`src/rtl/pipe_reg_elastic.sv`:
```
// Elastic DEPTH-deep pipeline register with valid/ready handshake, bubble collapse and flush.
// Sits between two CPU pipeline stages; empty stages take the entry behind them so gaps close under stall.
module pipe_reg_elastic #(
    parameter int                DATA_W     = 32,
    parameter int                DEPTH      = 1,
    parameter logic [DATA_W-1:0] BUBBLE_VAL = '0
) (
    input  logic                         CLK,
    input  logic                         nRST,
    input  logic                         in_valid,
    output logic                         in_ready,
    input  logic [DATA_W-1:0]            in_data,
    input  logic                         flush,
    output logic                         out_valid,
    input  logic                         out_ready,
    output logic [DATA_W-1:0]            out_data,
    output logic [$clog2(DEPTH+1)-1:0]   occupancy
);

    localparam int OCC_W = $clog2(DEPTH+1);

    generate
        if (DEPTH < 1 || DEPTH > 4) begin : g_bad_depth
            $error("pipe_reg_elastic: DEPTH must be in 1..4");
        end
    endgenerate

    logic [DEPTH-1:0]             r_v;
    logic [DEPTH-1:0][DATA_W-1:0] r_d;
    logic [OCC_W-1:0]             r_occ;

    logic [DEPTH-1:0]             w_adv;
    logic [DEPTH-1:0]             w_v_nxt;
    logic [DEPTH-1:0][DATA_W-1:0] w_d_nxt;
    logic                         w_xfer;
    logic                         w_out_hs;

    // Advance is resolved from the output backwards: a stage moves if the one ahead is empty or moving.
    always_comb begin
        w_adv            = '0;
        w_adv[DEPTH-1]   = r_v[DEPTH-1] & out_ready;
        for (int k = DEPTH - 2; k >= 0; k--) begin
            w_adv[k] = r_v[k] & (~r_v[k+1] | w_adv[k+1]);
        end
    end

    assign in_ready = ~nRST | (~flush & (~r_v[0] | w_adv[0]));
    assign w_xfer   = in_valid & in_ready;
    assign w_out_hs = r_v[DEPTH-1] & out_ready;

    always_comb begin
        w_v_nxt = r_v;
        w_d_nxt = r_d;
        for (int k = DEPTH - 1; k >= 1; k--) begin
            if (w_adv[k-1]) begin
                w_v_nxt[k] = 1'b1;
                w_d_nxt[k] = r_d[k-1];
            end else if (w_adv[k]) begin
                w_v_nxt[k] = 1'b0;
            end
        end
        if (w_xfer) begin
            w_v_nxt[0] = 1'b1;
            w_d_nxt[0] = in_data;
        end else if (w_adv[0]) begin
            w_v_nxt[0] = 1'b0;
        end
    end

    // Flush reloads bubbles so downstream control fields decode as a NOP.
    always_ff @(posedge CLK or negedge nRST) begin
        if (!nRST) begin
            r_v   <= '0;
            r_d   <= {DEPTH{BUBBLE_VAL}};
            r_occ <= '0;
        end else if (flush) begin
            r_v   <= '0;
            r_d   <= {DEPTH{BUBBLE_VAL}};
            r_occ <= '0;
        end else begin
            r_v   <= w_v_nxt;
            r_d   <= w_d_nxt;
            r_occ <= r_occ + OCC_W'(w_xfer) - OCC_W'(w_out_hs);
        end
    end

    assign out_valid = r_v[DEPTH-1];
    assign out_data  = r_d[DEPTH-1];
    assign occupancy = r_occ;

endmodule

```
`config.mk`:
```
export PLATFORM = ihp-sg13g2
export DESIGN_NAME = pipe_reg_elastic
export DESIGN_NICKNAME = d
export VERILOG_FILES = /design/src/rtl/pipe_reg_elastic.sv
export SDC_FILE = /design/constraint.sdc
export NUM_CORES = 1
export LEC_CHECK = 0
export BUFFER_PORTS_ARGS = -buffer_cell sg13g2_buf_2
export CORE_AREA = 17 17 95 98
export CTS_CLUSTER_DIAMETER = 50
export DETAILED_ROUTE_END_ITERATION = 7
export DIE_AREA = 0 0 112 115
export PLACE_DENSITY = 0.86
export REMOVE_ABC_BUFFERS = 1
export SYNTH_ARGS = -nofsm -noshare
export SYNTH_HDL_FRONTEND = slang
export SYNTH_SLANG_ARGS = --single-unit
```
`constraint.sdc`:
```
create_clock -name CLK -period 1.3 [get_ports CLK]
set_clock_uncertainty 0.2 [all_clocks]
set_input_delay 0.325 -clock CLK [delete_from_list [all_inputs] [get_ports CLK]]
set_output_delay 0.325 -clock CLK [all_outputs]
set_load 0.01 [all_outputs]
```
==> impl_metrics.env, run 1 <==
export IMPL_relSlewSlack_pct=91.7
export IMPL_path_common_cell="buf_2"
export IMPL_dr_pass1_iters=4
export IMPL_syn_inst=155
export IMPL_finalInstanceArea_um2=3610
export IMPL_arrival_ns=0.71
export IMPL_dieArea_um2=12900
export IMPL_fin_ws_ns=0.0621
export IMPL_die_w_um=112
export IMPL_tns_ns=0
export IMPL_cts_hold_buffers=0
export IMPL_r2r_cells=4
export IMPL_end_kind="output port"
export IMPL_drive_above_1_share_pct=35.4
export IMPL_totalWireLength_mm=6.03
export IMPL_overflow=0
export IMPL_core_um2=5840
export IMPL_worstSetupStartpointType="input port"
export IMPL_vias=1327
export IMPL_fp_row_count=20
export IMPL_grt_pass1_vias=1401
export IMPL_finalSetupViolCount=0
export IMPL_gp_congestion=0.504
export IMPL_hold_viol=0
export IMPL_yosys_register_bits=34
export IMPL_clockRootBuffer="buf_4"
export IMPL_syn_area_per_cell_um2=17.9
export IMPL_wl_metal3_mm=2.58
export IMPL_netlist_area_um2=2770
export IMPL_num_tap_cells=0
export IMPL_fin_crit_ns=1.24
export IMPL_rsz0062_at_grt="false"
export IMPL_dr_wl_metal4_um=55
export IMPL_hold_depth=3
export IMPL_synthDistinctLibCells=15
export IMPL_cts_buffer_depth=2
export IMPL_holdPathEnd="out_data[18]$_DFFE_PN0P_"
export IMPL_metal2_length_mm=3.40
export IMPL_cap_violations=0
export IMPL_r2r_start="out_valid$_DFFE_PN0P_"
export IMPL_dpl_instance_area_um2=3450
export IMPL_io_pins=72
export IMPL_rrSetupSlack_ns=0.14
export IMPL_outcome="complete, no violations"
export IMPL_htree_levels=3
export IMPL_cp_max_fo=3
export IMPL_vias_per_cell=5.16
export IMPL_antenna_cells=0
export IMPL_grt_total_usage_pct=6.75
export IMPL_nNetsFinal=290
export IMPL_io_buffer_count=71
export IMPL_dp_slack_ns=-0.0324
export IMPL_drcViolationCount=0
export IMPL_min_from="in_data[18]"
export IMPL_final_common_cell="buf_2"
export IMPL_synth_top_area_share_pct=60.0
export IMPL_synth_seq_area_share_pct=60.0
export IMPL_cts_sinks=34
export IMPL_ant_nets=0
export IMPL_area_growth_syn_to_layout_pct=30.3
export IMPL_min_period_over_period_pct=95.2
export IMPL_worstSetupPathType="in -> out"
export IMPL_crit_chain="buf_2, buf_1, nor2b_2, o21ai_1, buf_2"
export IMPL_ir_worst_vdd_mv=8.95
export IMPL_power_leakage_nw=161
export IMPL_clkTransAtPathRegs_ns=0.04
export IMPL_drv_fanout=0
export IMPL_timing_fmax_mhz=808
export IMPL_grt_pass1_wl_mm=9.06
export IMPL_dpl_hpwl_mm=4.89
export IMPL_antenna_found_initial=0
export IMPL_powerDensity_nw_per_um2=617
export IMPL_post_route_util_pct=61.9
export IMPL_worst_pin_slew_ns=0.208
export IMPL_cp_slowest_cell="buf_1"
export IMPL_slew_violations=0
export IMPL_numCtsBuffers=9
export IMPL_hold_path_class="in -> reg"
export IMPL_synth_top_cell_by_area="dfrbpq_1"
export IMPL_die_height_um=115
export IMPL_cpPeakStageDelay_ns=0.10
export IMPL_mostFrequentLayoutCells="buf_2 (77), inv_1 (38), o21ai_1 (34)"
export IMPL_ys_warn_count=1
export IMPL_drt_wirelength_per_cell_um=23.5
export IMPL_insertion_delay_ns=0.22
export IMPL_critPathRequiredTime_ns=0.77
export IMPL_synthTopCellsByArea="dfrbpq_1 (60%), o21ai_1 (11%), nand3_1 (10%), inv_1 (6.3%), buf_16 (4.9%)"
export IMPL_floorplan_initialDensity_pct=47.5
export IMPL_drt_initial_drc_count=104
export IMPL_tritoncts="done"
export IMPL_regToRegEndpoint="out_data[12]$_DFFE_PN0P_"
export IMPL_grt_start_max_net_pins=9
## registers in the layout, summed over array words and instances, names as in the netlist
register / count
occupancy: 1
out_data: 32
out_valid: 1
## critical path, delay by kind of cell
kind / cells / cell delay (ns)
buffers and inverters: 3 / 0.25
AO/OA/AOI/OAI: 1 / 0.09
AND/OR/NAND/NOR: 1 / 0.05
## stage by stage
step	total power [mW]	hold slack, ns	std cells
3_3_place_gp	1.74	0.0871	242
4_1_cts	2.24	0.0592	257
2_1_floorplan	1.60	0.101	144
3_5_place_dp	1.74	0.0898	242
5_1_grt	2.31	0.0530	257
6_report	2.23	0.0679	257
## how the worst max path moves through the flow
stage                          startpoint                       end  slack [ns]
finish                          out_ready                  in_ready        0.06
global route        out_valid$_DFFE_PN0P_                  in_ready       0.009
CTS                 out_valid$_DFFE_PN0P_                  in_ready        0.02
detailed placement              out_ready  out_data[12]$_DFFE_PN0P_       -0.03
global placement                out_ready  out_data[12]$_DFFE_PN0P_        0.01
floorplan                       out_ready   out_data[0]$_DFFE_PN0P_       -0.64
## per-layer routing
metal	up-vias	part of all wire, %	global-route usage [%]
Metal1	731	-	-
Metal2	578	56	17.7
Metal3	18	43	10.3
Metal4	0	0.91	0
Metal5	-	0	0
## cells by family (layout without fill, tap and decap cells)
family	count (synthesis)	in the layout	synth area share (%)
buffers and inverters	43	145	13.9
muxes	1	1	0.654
AOI/OAI and AO/OA	36	36	12.0
DFF	34	34	60.0
and+or+nand+nor	41	41	13.3
## synth_stat cells, drive strengths merged
cell    instances
dfrbpq         34
o21ai          34
inv            32
nand3          32
buf            11
nor2            4
nor2b           3
a21o            2
mux2            1
nand2           1
nand3b          1
## timing repair
item,CTS,global route
setup buffers,0,0
setup endpoints to repair,0,1
resized for setup,0,2
## where the power goes
group | switching (mW) | internal, mW | total [mW]
combinational | 0.112 | 0.106 | 0.218
clock | 0.237 | 0.267 | 0.503
sequential | 0.0210 | 1.49 | 1.51
## cell type report
| type | count | area, um2 |
|---|---|---|
| timing repair buffer | 98 | 884 |
| multi-input combinational | 78 | 726 |
| fill | 306 | 2230 |
| clock inverter | 6 | 32.7 |
| inverter | 32 | 174 |
| clock buffer | 9 | 131 |
| sequential | 34 | 1670 |
No activity file was read; power rests on OpenSTA's default activity.
==> run 2: changes to the inputs <==
==> constraint.sdc (replaced) <==
create_clock -name CLK -period 1.32 [get_ports CLK]
set_clock_uncertainty 0.2 [all_clocks]
set_input_delay 0.33 -clock CLK [delete_from_list [all_inputs] [get_ports CLK]]
set_output_delay 0.33 -clock CLK [all_outputs]
set_load 0.01 [all_outputs]
==> run 2 against run 1 <==
  * Worst hold slack improved by 0.0059 ns
  * Sequential share of layout area hardly changed
  * Power fell by 1.4%
  * Cell count is the same
  * Clock power decreased by 0.8%
  * Register-to-register slack about the same
  * Critical path depth unchanged
  * Sequential power hardly changed
  * Non-clock buffer count is the same
  * Global-route usage rose by 0.22 points
  * Worst setup slack better by 0.019 ns
  * Critical path type unchanged
  * Critical endpoint unchanged
==> impl_metrics.env, run 2 (same netlist as run 1, synthesis figures left out) <==
export IMPL_min_period_over_period_pct=93.8
export IMPL_num_tap_cells=0
export IMPL_cap_violations=0
export IMPL_cp_slowest_cell="buf_2"
export IMPL_ant_nets=0
export IMPL_powerDensity_nw_per_um2=610
export IMPL_drcViolationCount=0
export IMPL_numCtsBuffers=9
export IMPL_wl_metal3_mm=2.58
export IMPL_cts_sinks=34
export IMPL_hold_viol=0
export IMPL_critPathRequiredTime_ns=0.79
export IMPL_worstSetupStartpointType="input port"
export IMPL_totalWireLength_mm=6.20
export IMPL_drt_wirelength_per_cell_um=24.1
export IMPL_slew_violations=0
export IMPL_finalSetupViolCount=0
export IMPL_ir_worst_vdd_mv=7.35
export IMPL_cts_hold_buffers=0
export IMPL_die_w_um=112
export IMPL_dr_pass1_iters=4
export IMPL_cp_max_fo=3
export IMPL_hold_slack_ns=0.0738
export IMPL_worst_path_buf_inv=3
export IMPL_crit_family="buffers and inverters"
export IMPL_antenna_found_initial=0
export IMPL_relSlewSlack_pct=91.2
export IMPL_grt_start_max_net_pins=9
export IMPL_area_growth_syn_to_layout_pct=30.2
export IMPL_switching_share_pct=16.7
export IMPL_antenna_cells=0
export IMPL_end_kind="output port"
export IMPL_io_buffer_count=71
export IMPL_dr_wl_metal4_um=91
export IMPL_mostFrequentLayoutCells="buf_2 (76), inv_1 (38), o21ai_1 (34)"
export IMPL_fin_crit_ns=1.24
export IMPL_htree_levels=3
export IMPL_drive_above_1_share_pct=35.4
export IMPL_power_leakage_nw=159
export IMPL_dpl_instance_area_um2=3440
export IMPL_path_common_cell="buf_2"
export IMPL_clkTransAtPathRegs_ns=0.04
export IMPL_clockRootBuffer="buf_4"
export IMPL_power_mw=2.20
export IMPL_p_int_mw=1.83
export IMPL_p_clk_share_pct=22.7
export IMPL_vias_per_cell=5.19
export IMPL_final_common_cell="buf_2"
export IMPL_arrival_ns=0.71
export IMPL_p_sw_uw=369
export IMPL_tritoncts="done"
export IMPL_fp_row_count=20
export IMPL_grt_pass1_vias=1421
export IMPL_floorplan_initialDensity_pct=47.5
export IMPL_outcome="complete, no violations"
export IMPL_post_route_util_pct=61.8
export IMPL_crit_chain="buf_2, buf_1, nor2b_2, o21ai_1, buf_2"
export IMPL_combPwrFrac_pct=9.8
export IMPL_drt_initial_drc_count=45
export IMPL_rsz0062_at_grt="false"
export IMPL_io_pins=72
export IMPL_metal2_length_mm=3.53
export IMPL_finalInstanceArea_um2=3610
export IMPL_die_height_um=115
export IMPL_p_seq_share_pct=67.6
export IMPL_core_um2=5840
export IMPL_largest_reg_flops=32
export IMPL_dieArea_um2=12900
export IMPL_nNetsFinal=290
export IMPL_tns_ns=0
export IMPL_overflow=0
export IMPL_insertion_delay_ns=0.22
export IMPL_worst_pin_slew_ns=0.221
export IMPL_dpl_hpwl_mm=5.03
export IMPL_grt_pass1_wl_mm=9.44
export IMPL_vias=1335
export IMPL_grt_total_usage_pct=6.97
export IMPL_cts_buffer_depth=2
export IMPL_drv_fanout=0
export IMPL_cpPeakStageDelay_ns=0.10
export IMPL_hold_path_class="in -> reg"
export IMPL_worstSetupPathType="in -> out"
export IMPL_gp_congestion=0.502
export IMPL_timing_fmax_mhz=807
[run 2: path summary, 6_finish.rpt]
kind,startpoint,end,slack [ns],cells past startpoint
worst max-delay path,out_ready,in_ready,0.08,5
max in group asynchronous,nRST,out_data[9]$_DFFE_PN0P_,0.24,4
worst min register to register,out_data[11]$_DFFE_PN0P_,out_data[11]$_DFFE_PN0P_,0.10,2
worst min-delay path,flush,out_valid$_DFFE_PN0P_,0.07,2
worst max register to register,out_valid$_DFFE_PN0P_,out_data[2]$_DFFE_PN0P_,0.14,4
min in group asynchronous,nRST,out_data[8]$_DFFE_PN0P_,0.49,4
[run 2: metal layers]
layer   up-vias  global-route usage, %  part of all wire [%]
Metal2      582                   18.9                    57
Metal3       20                   10.2                    42
Metal5        -                      0                     0
Metal1      733                      -                     -
Metal4        0                      0                   1.5
[run 2: layout make-up]
class | count | area [um2]
sequential | 34 | 1670
fill | 316 | 2230
inverter | 32 | 174
multi-input combinational | 78 | 726
timing repair buffer | 98 | 880
clock buffer | 9 | 131
clock inverter | 6 | 32.7
[run 2: through the flow]
stage          instances  setup slack [ns]
2_1_floorplan        144            -0.630
3_3_place_gp         242            0.0173
3_5_place_dp         242           -0.0518
4_1_cts              257            0.0284
5_1_grt              257            0.0400
6_report             257            0.0815
[run 2: power by group through the flow]
stage,logic [mW],registers [mW],clock network [mW]
4_1_cts,0.217,1.49,0.510
2_1_floorplan,0.0614,1.51,0
3_5_place_dp,0.216,1.50,0
6_report,0.215,1.49,0.499
3_3_place_gp,0.211,1.50,0
5_1_grt,0.238,1.49,0.543
[run 2: worst reg2reg max path, stage by stage, from the launching register on]
cell and delay, ns:
dfrbpq_2 0.21, nand3b_1 0.11, a21o_1 0.23, buf_2 0.16, o21ai_1 0.13
[run 2: what timing repair did]
action	4_1_cts	5_1_grt
setup buffers	0	0
resized for setup	0	2
setup endpoints to repair	0	1
==> run 3: changes to the inputs <==
--- a/config.mk
+++ b/config.mk
@@ -12,6 +12,7 @@
 export DIE_AREA = 0 0 112 115
 export PLACE_DENSITY = 0.86
 export REMOVE_ABC_BUFFERS = 1
+export SLEW_MARGIN = 25
 export SYNTH_ARGS = -nofsm -noshare
 export SYNTH_HDL_FRONTEND = slang
 export SYNTH_SLANG_ARGS = --single-unit
==> constraint.sdc (replaced) <==
create_clock -name CLK -period 1.32 [get_ports CLK]
set_clock_uncertainty 0.2 [all_clocks]
set_input_delay 0.132 -clock CLK [delete_from_list [all_inputs] [get_ports CLK]]
set_output_delay 0.132 -clock CLK [all_outputs]
set_load 0.01 [all_outputs]
==> run 3 against run 2 <==
  * Via count rose by 14%
  * Critical path depth rose by 1
  * Non-clock buffer count rose by 30
  * Count of clock-buffer cells in the layout did not move
  * Critical path type is now in -> reg
  * Critical endpoint is now out_data[26]$_DFFE_PN0P_
  * Utilization rose by 8.3 points
  * Routed wire length rose by 13%
  * Clock power rose by 2%
  * Sequential power barely moved
==> impl_metrics.env, run 3 (same netlist as run 1, synthesis figures left out) <==
export IMPL_outcome="complete, no violations"
export IMPL_p_sw_uw=388
export IMPL_vias=1520
export IMPL_rsz0062_at_grt="false"
export IMPL_power_leakage_nw=144
export IMPL_floorplan_initialDensity_pct=47.5
export IMPL_io_pins=72
export IMPL_critPathRequiredTime_ns=1.20
export IMPL_arrival_ns=1.14
export IMPL_antenna_cells=0
export IMPL_grt_total_usage_pct=7.85
export IMPL_vias_per_cell=5.30
export IMPL_switching_share_pct=17.1
export IMPL_area_growth_syn_to_layout_pct=47.7
export IMPL_overflow=0
export IMPL_tns_ns=0
export IMPL_rrSetupSlack_ns=0.14
export IMPL_combPwrFrac_pct=12.0
export IMPL_cts_setup_buffers=0
export IMPL_drt_wirelength_per_cell_um=24.4
export IMPL_largest_reg_flops=32
export IMPL_nNetsFinal=320
export IMPL_worstSetupPathType="in -> reg"
export IMPL_grt_pass1_vias=1581
export IMPL_ant_nets=0
export IMPL_grt_pass1_wl_mm=10.8
export IMPL_p_clk_share_pct=22.4
export IMPL_path_common_cell="buf_2"
export IMPL_min_period_over_period_pct=95.2
export IMPL_tritoncts="done"
export IMPL_grt_start_max_net_pins=9
export IMPL_io_buffer_count=71
export IMPL_cpPeakStageDelay_ns=0.36
export IMPL_timing_fmax_mhz=795
export IMPL_drt_initial_drc_count=119
export IMPL_finalInstanceArea_um2=4100
export IMPL_cap_violations=0
export IMPL_insertion_delay_ns=0.21
export IMPL_final_common_cell="buf_2"
export IMPL_drive_above_1_share_pct=29.3
export IMPL_powerDensity_nw_per_um2=553
export IMPL_die_height_um=115
export IMPL_p_int_mw=1.88
export IMPL_regToRegEndpoint="out_data[5]$_DFFE_PN0P_"
export IMPL_cp_slowest_cell="dlygate4sd3_1"
export IMPL_cp_max_fo=8
export IMPL_hold_viol=0
export IMPL_cts_sinks=34
export IMPL_totalWireLength_mm=7.00
export IMPL_min_from="in_valid"
export IMPL_hold_path_class="in -> reg"
export IMPL_crit_chain="dlygate4sd3_1, buf_2, nor2b_2, buf_2, nand3_1, o21ai_1"
export IMPL_mostFrequentLayoutCells="buf_2 (74), inv_1 (38), o21ai_1 (34), dlygate4sd3_1 (34), dfrbpq_1 (34)"
export IMPL_num_tap_cells=0
export IMPL_worst_pin_slew_ns=0.240
export IMPL_antenna_found_initial=0
export IMPL_drcViolationCount=0
export IMPL_hold_depth=4
export IMPL_fp_row_count=20
export IMPL_clockRootBuffer="buf_4"
export IMPL_r2r_cells=4
export IMPL_fin_crit_ns=1.26
export IMPL_clkTransAtPathRegs_ns=0.04
export IMPL_numCtsBuffers=9
export IMPL_n_fill_cell=271
export IMPL_slew_violations=0
export IMPL_end_kind="flip-flop"
export IMPL_dieArea_um2=12900
export IMPL_p_seq_share_pct=65.6
export IMPL_htree_levels=3
export IMPL_drv_fanout=0
export IMPL_dr_pass1_iters=4
export IMPL_core_um2=5840
export IMPL_ir_worst_vdd_mv=4.26
export IMPL_holdPathEnd="occupancy$_DFF_PN0_"
export IMPL_r2r_start="out_valid$_DFFE_PN0P_"
export IMPL_dpl_hpwl_mm=4.90
export IMPL_finalSetupViolCount=0
export IMPL_cts_buffer_depth=2
export IMPL_gp_congestion=0.497
export IMPL_relSlewSlack_pct=90.4
export IMPL_worstSetupStartpointType="input port"
export IMPL_die_w_um=112
export IMPL_dpl_instance_area_um2=3370
## run 3: cell types whose count changed in the layout (fill, tap and decap cells not counted), sizes merged
| cell | previous run | this run |
|---|---|---|
| buf | 107 | 103 |
| dlygate4sd3 | 0 | 34 |
## run 3: repair_timing
item	CTS	global route
endpoints found under the hold margin	34	0
gates resized for setup	0	3
endpoints found under the setup margin	0	16
hold buffers	34	0
## run 3: final cells by class
cell class | instances | area, um2 | share of cell area, %
multi-input combinational | 78 | 722 | 17.6
timing repair buffer | 128 | 1370 | 33.5
clock buffer | 9 | 131 | 3.19
inverter | 32 | 174 | 4.25
sequential | 34 | 1670 | 40.7
clock inverter | 6 | 32.7 | 0.797
## run 3: power by group through the flow
stage | logic (mW) | clock network [mW] | registers (mW)
after detailed placement | 0.207 | 0 | 1.50
final | 0.273 | 0.507 | 1.49
after global routing | 0.298 | 0.562 | 1.49
after global placement | 0.202 | 0 | 1.50
after CTS | 0.269 | 0.522 | 1.49
after floorplan | 0.0614 | 0 | 1.51
## run 3: worst max path at each step
stage / from / to / depth (start not counted)
floorplan: out_valid$_DFFE_PN0P_ / out_data[0]$_DFFE_PN0P_ / 3
CTS: flush / out_data[15]$_DFFE_PN0P_ / 6
global route: flush / out_data[13]$_DFFE_PN0P_ / 6
finish: flush / out_data[26]$_DFFE_PN0P_ / 6
global placement: out_ready / out_data[26]$_DFFE_PN0P_ / 6
detailed placement: nRST / out_data[31]$_DFFE_PN0P_ / 5
## run 3: stage by stage
step / total power, mW / hold slack, ns / utilization, % / instances / worst slack, ns
finish: 2.27 / 0.0652 / 70.1 / 287 / 0.0628
global route: 2.35 / 0.0782 / 70.1 / 287 / 0.000397
CTS: 2.28 / 0.0566 / 70.0 / 287 / 0.0194
detailed placement: 1.71 / 0.0884 / 57.7 / 238 / 0.141
global placement: 1.70 / 0.0865 / 57.7 / 238 / 0.150
floorplan: 1.57 / -0.0121 / - / 144 / -0.526
## run 3: per-layer routing
metal	up-vias	wire length [um]	global-route usage (%)
Metal2	692	4070	22.4
Metal1	788	-	-
Metal4	0	172	0
Metal3	40	2760	10.7
Metal5	-	0	0
## run 3: critical path: cells and delay by family
| family | cells | cell delay (ns) |
|---|---|---|
| AND/OR/NAND/NOR | 2 | 0.30 |
| buffers and inverters | 3 | 0.65 |
| AO/OA/AOI/OAI | 1 | 0.06 |
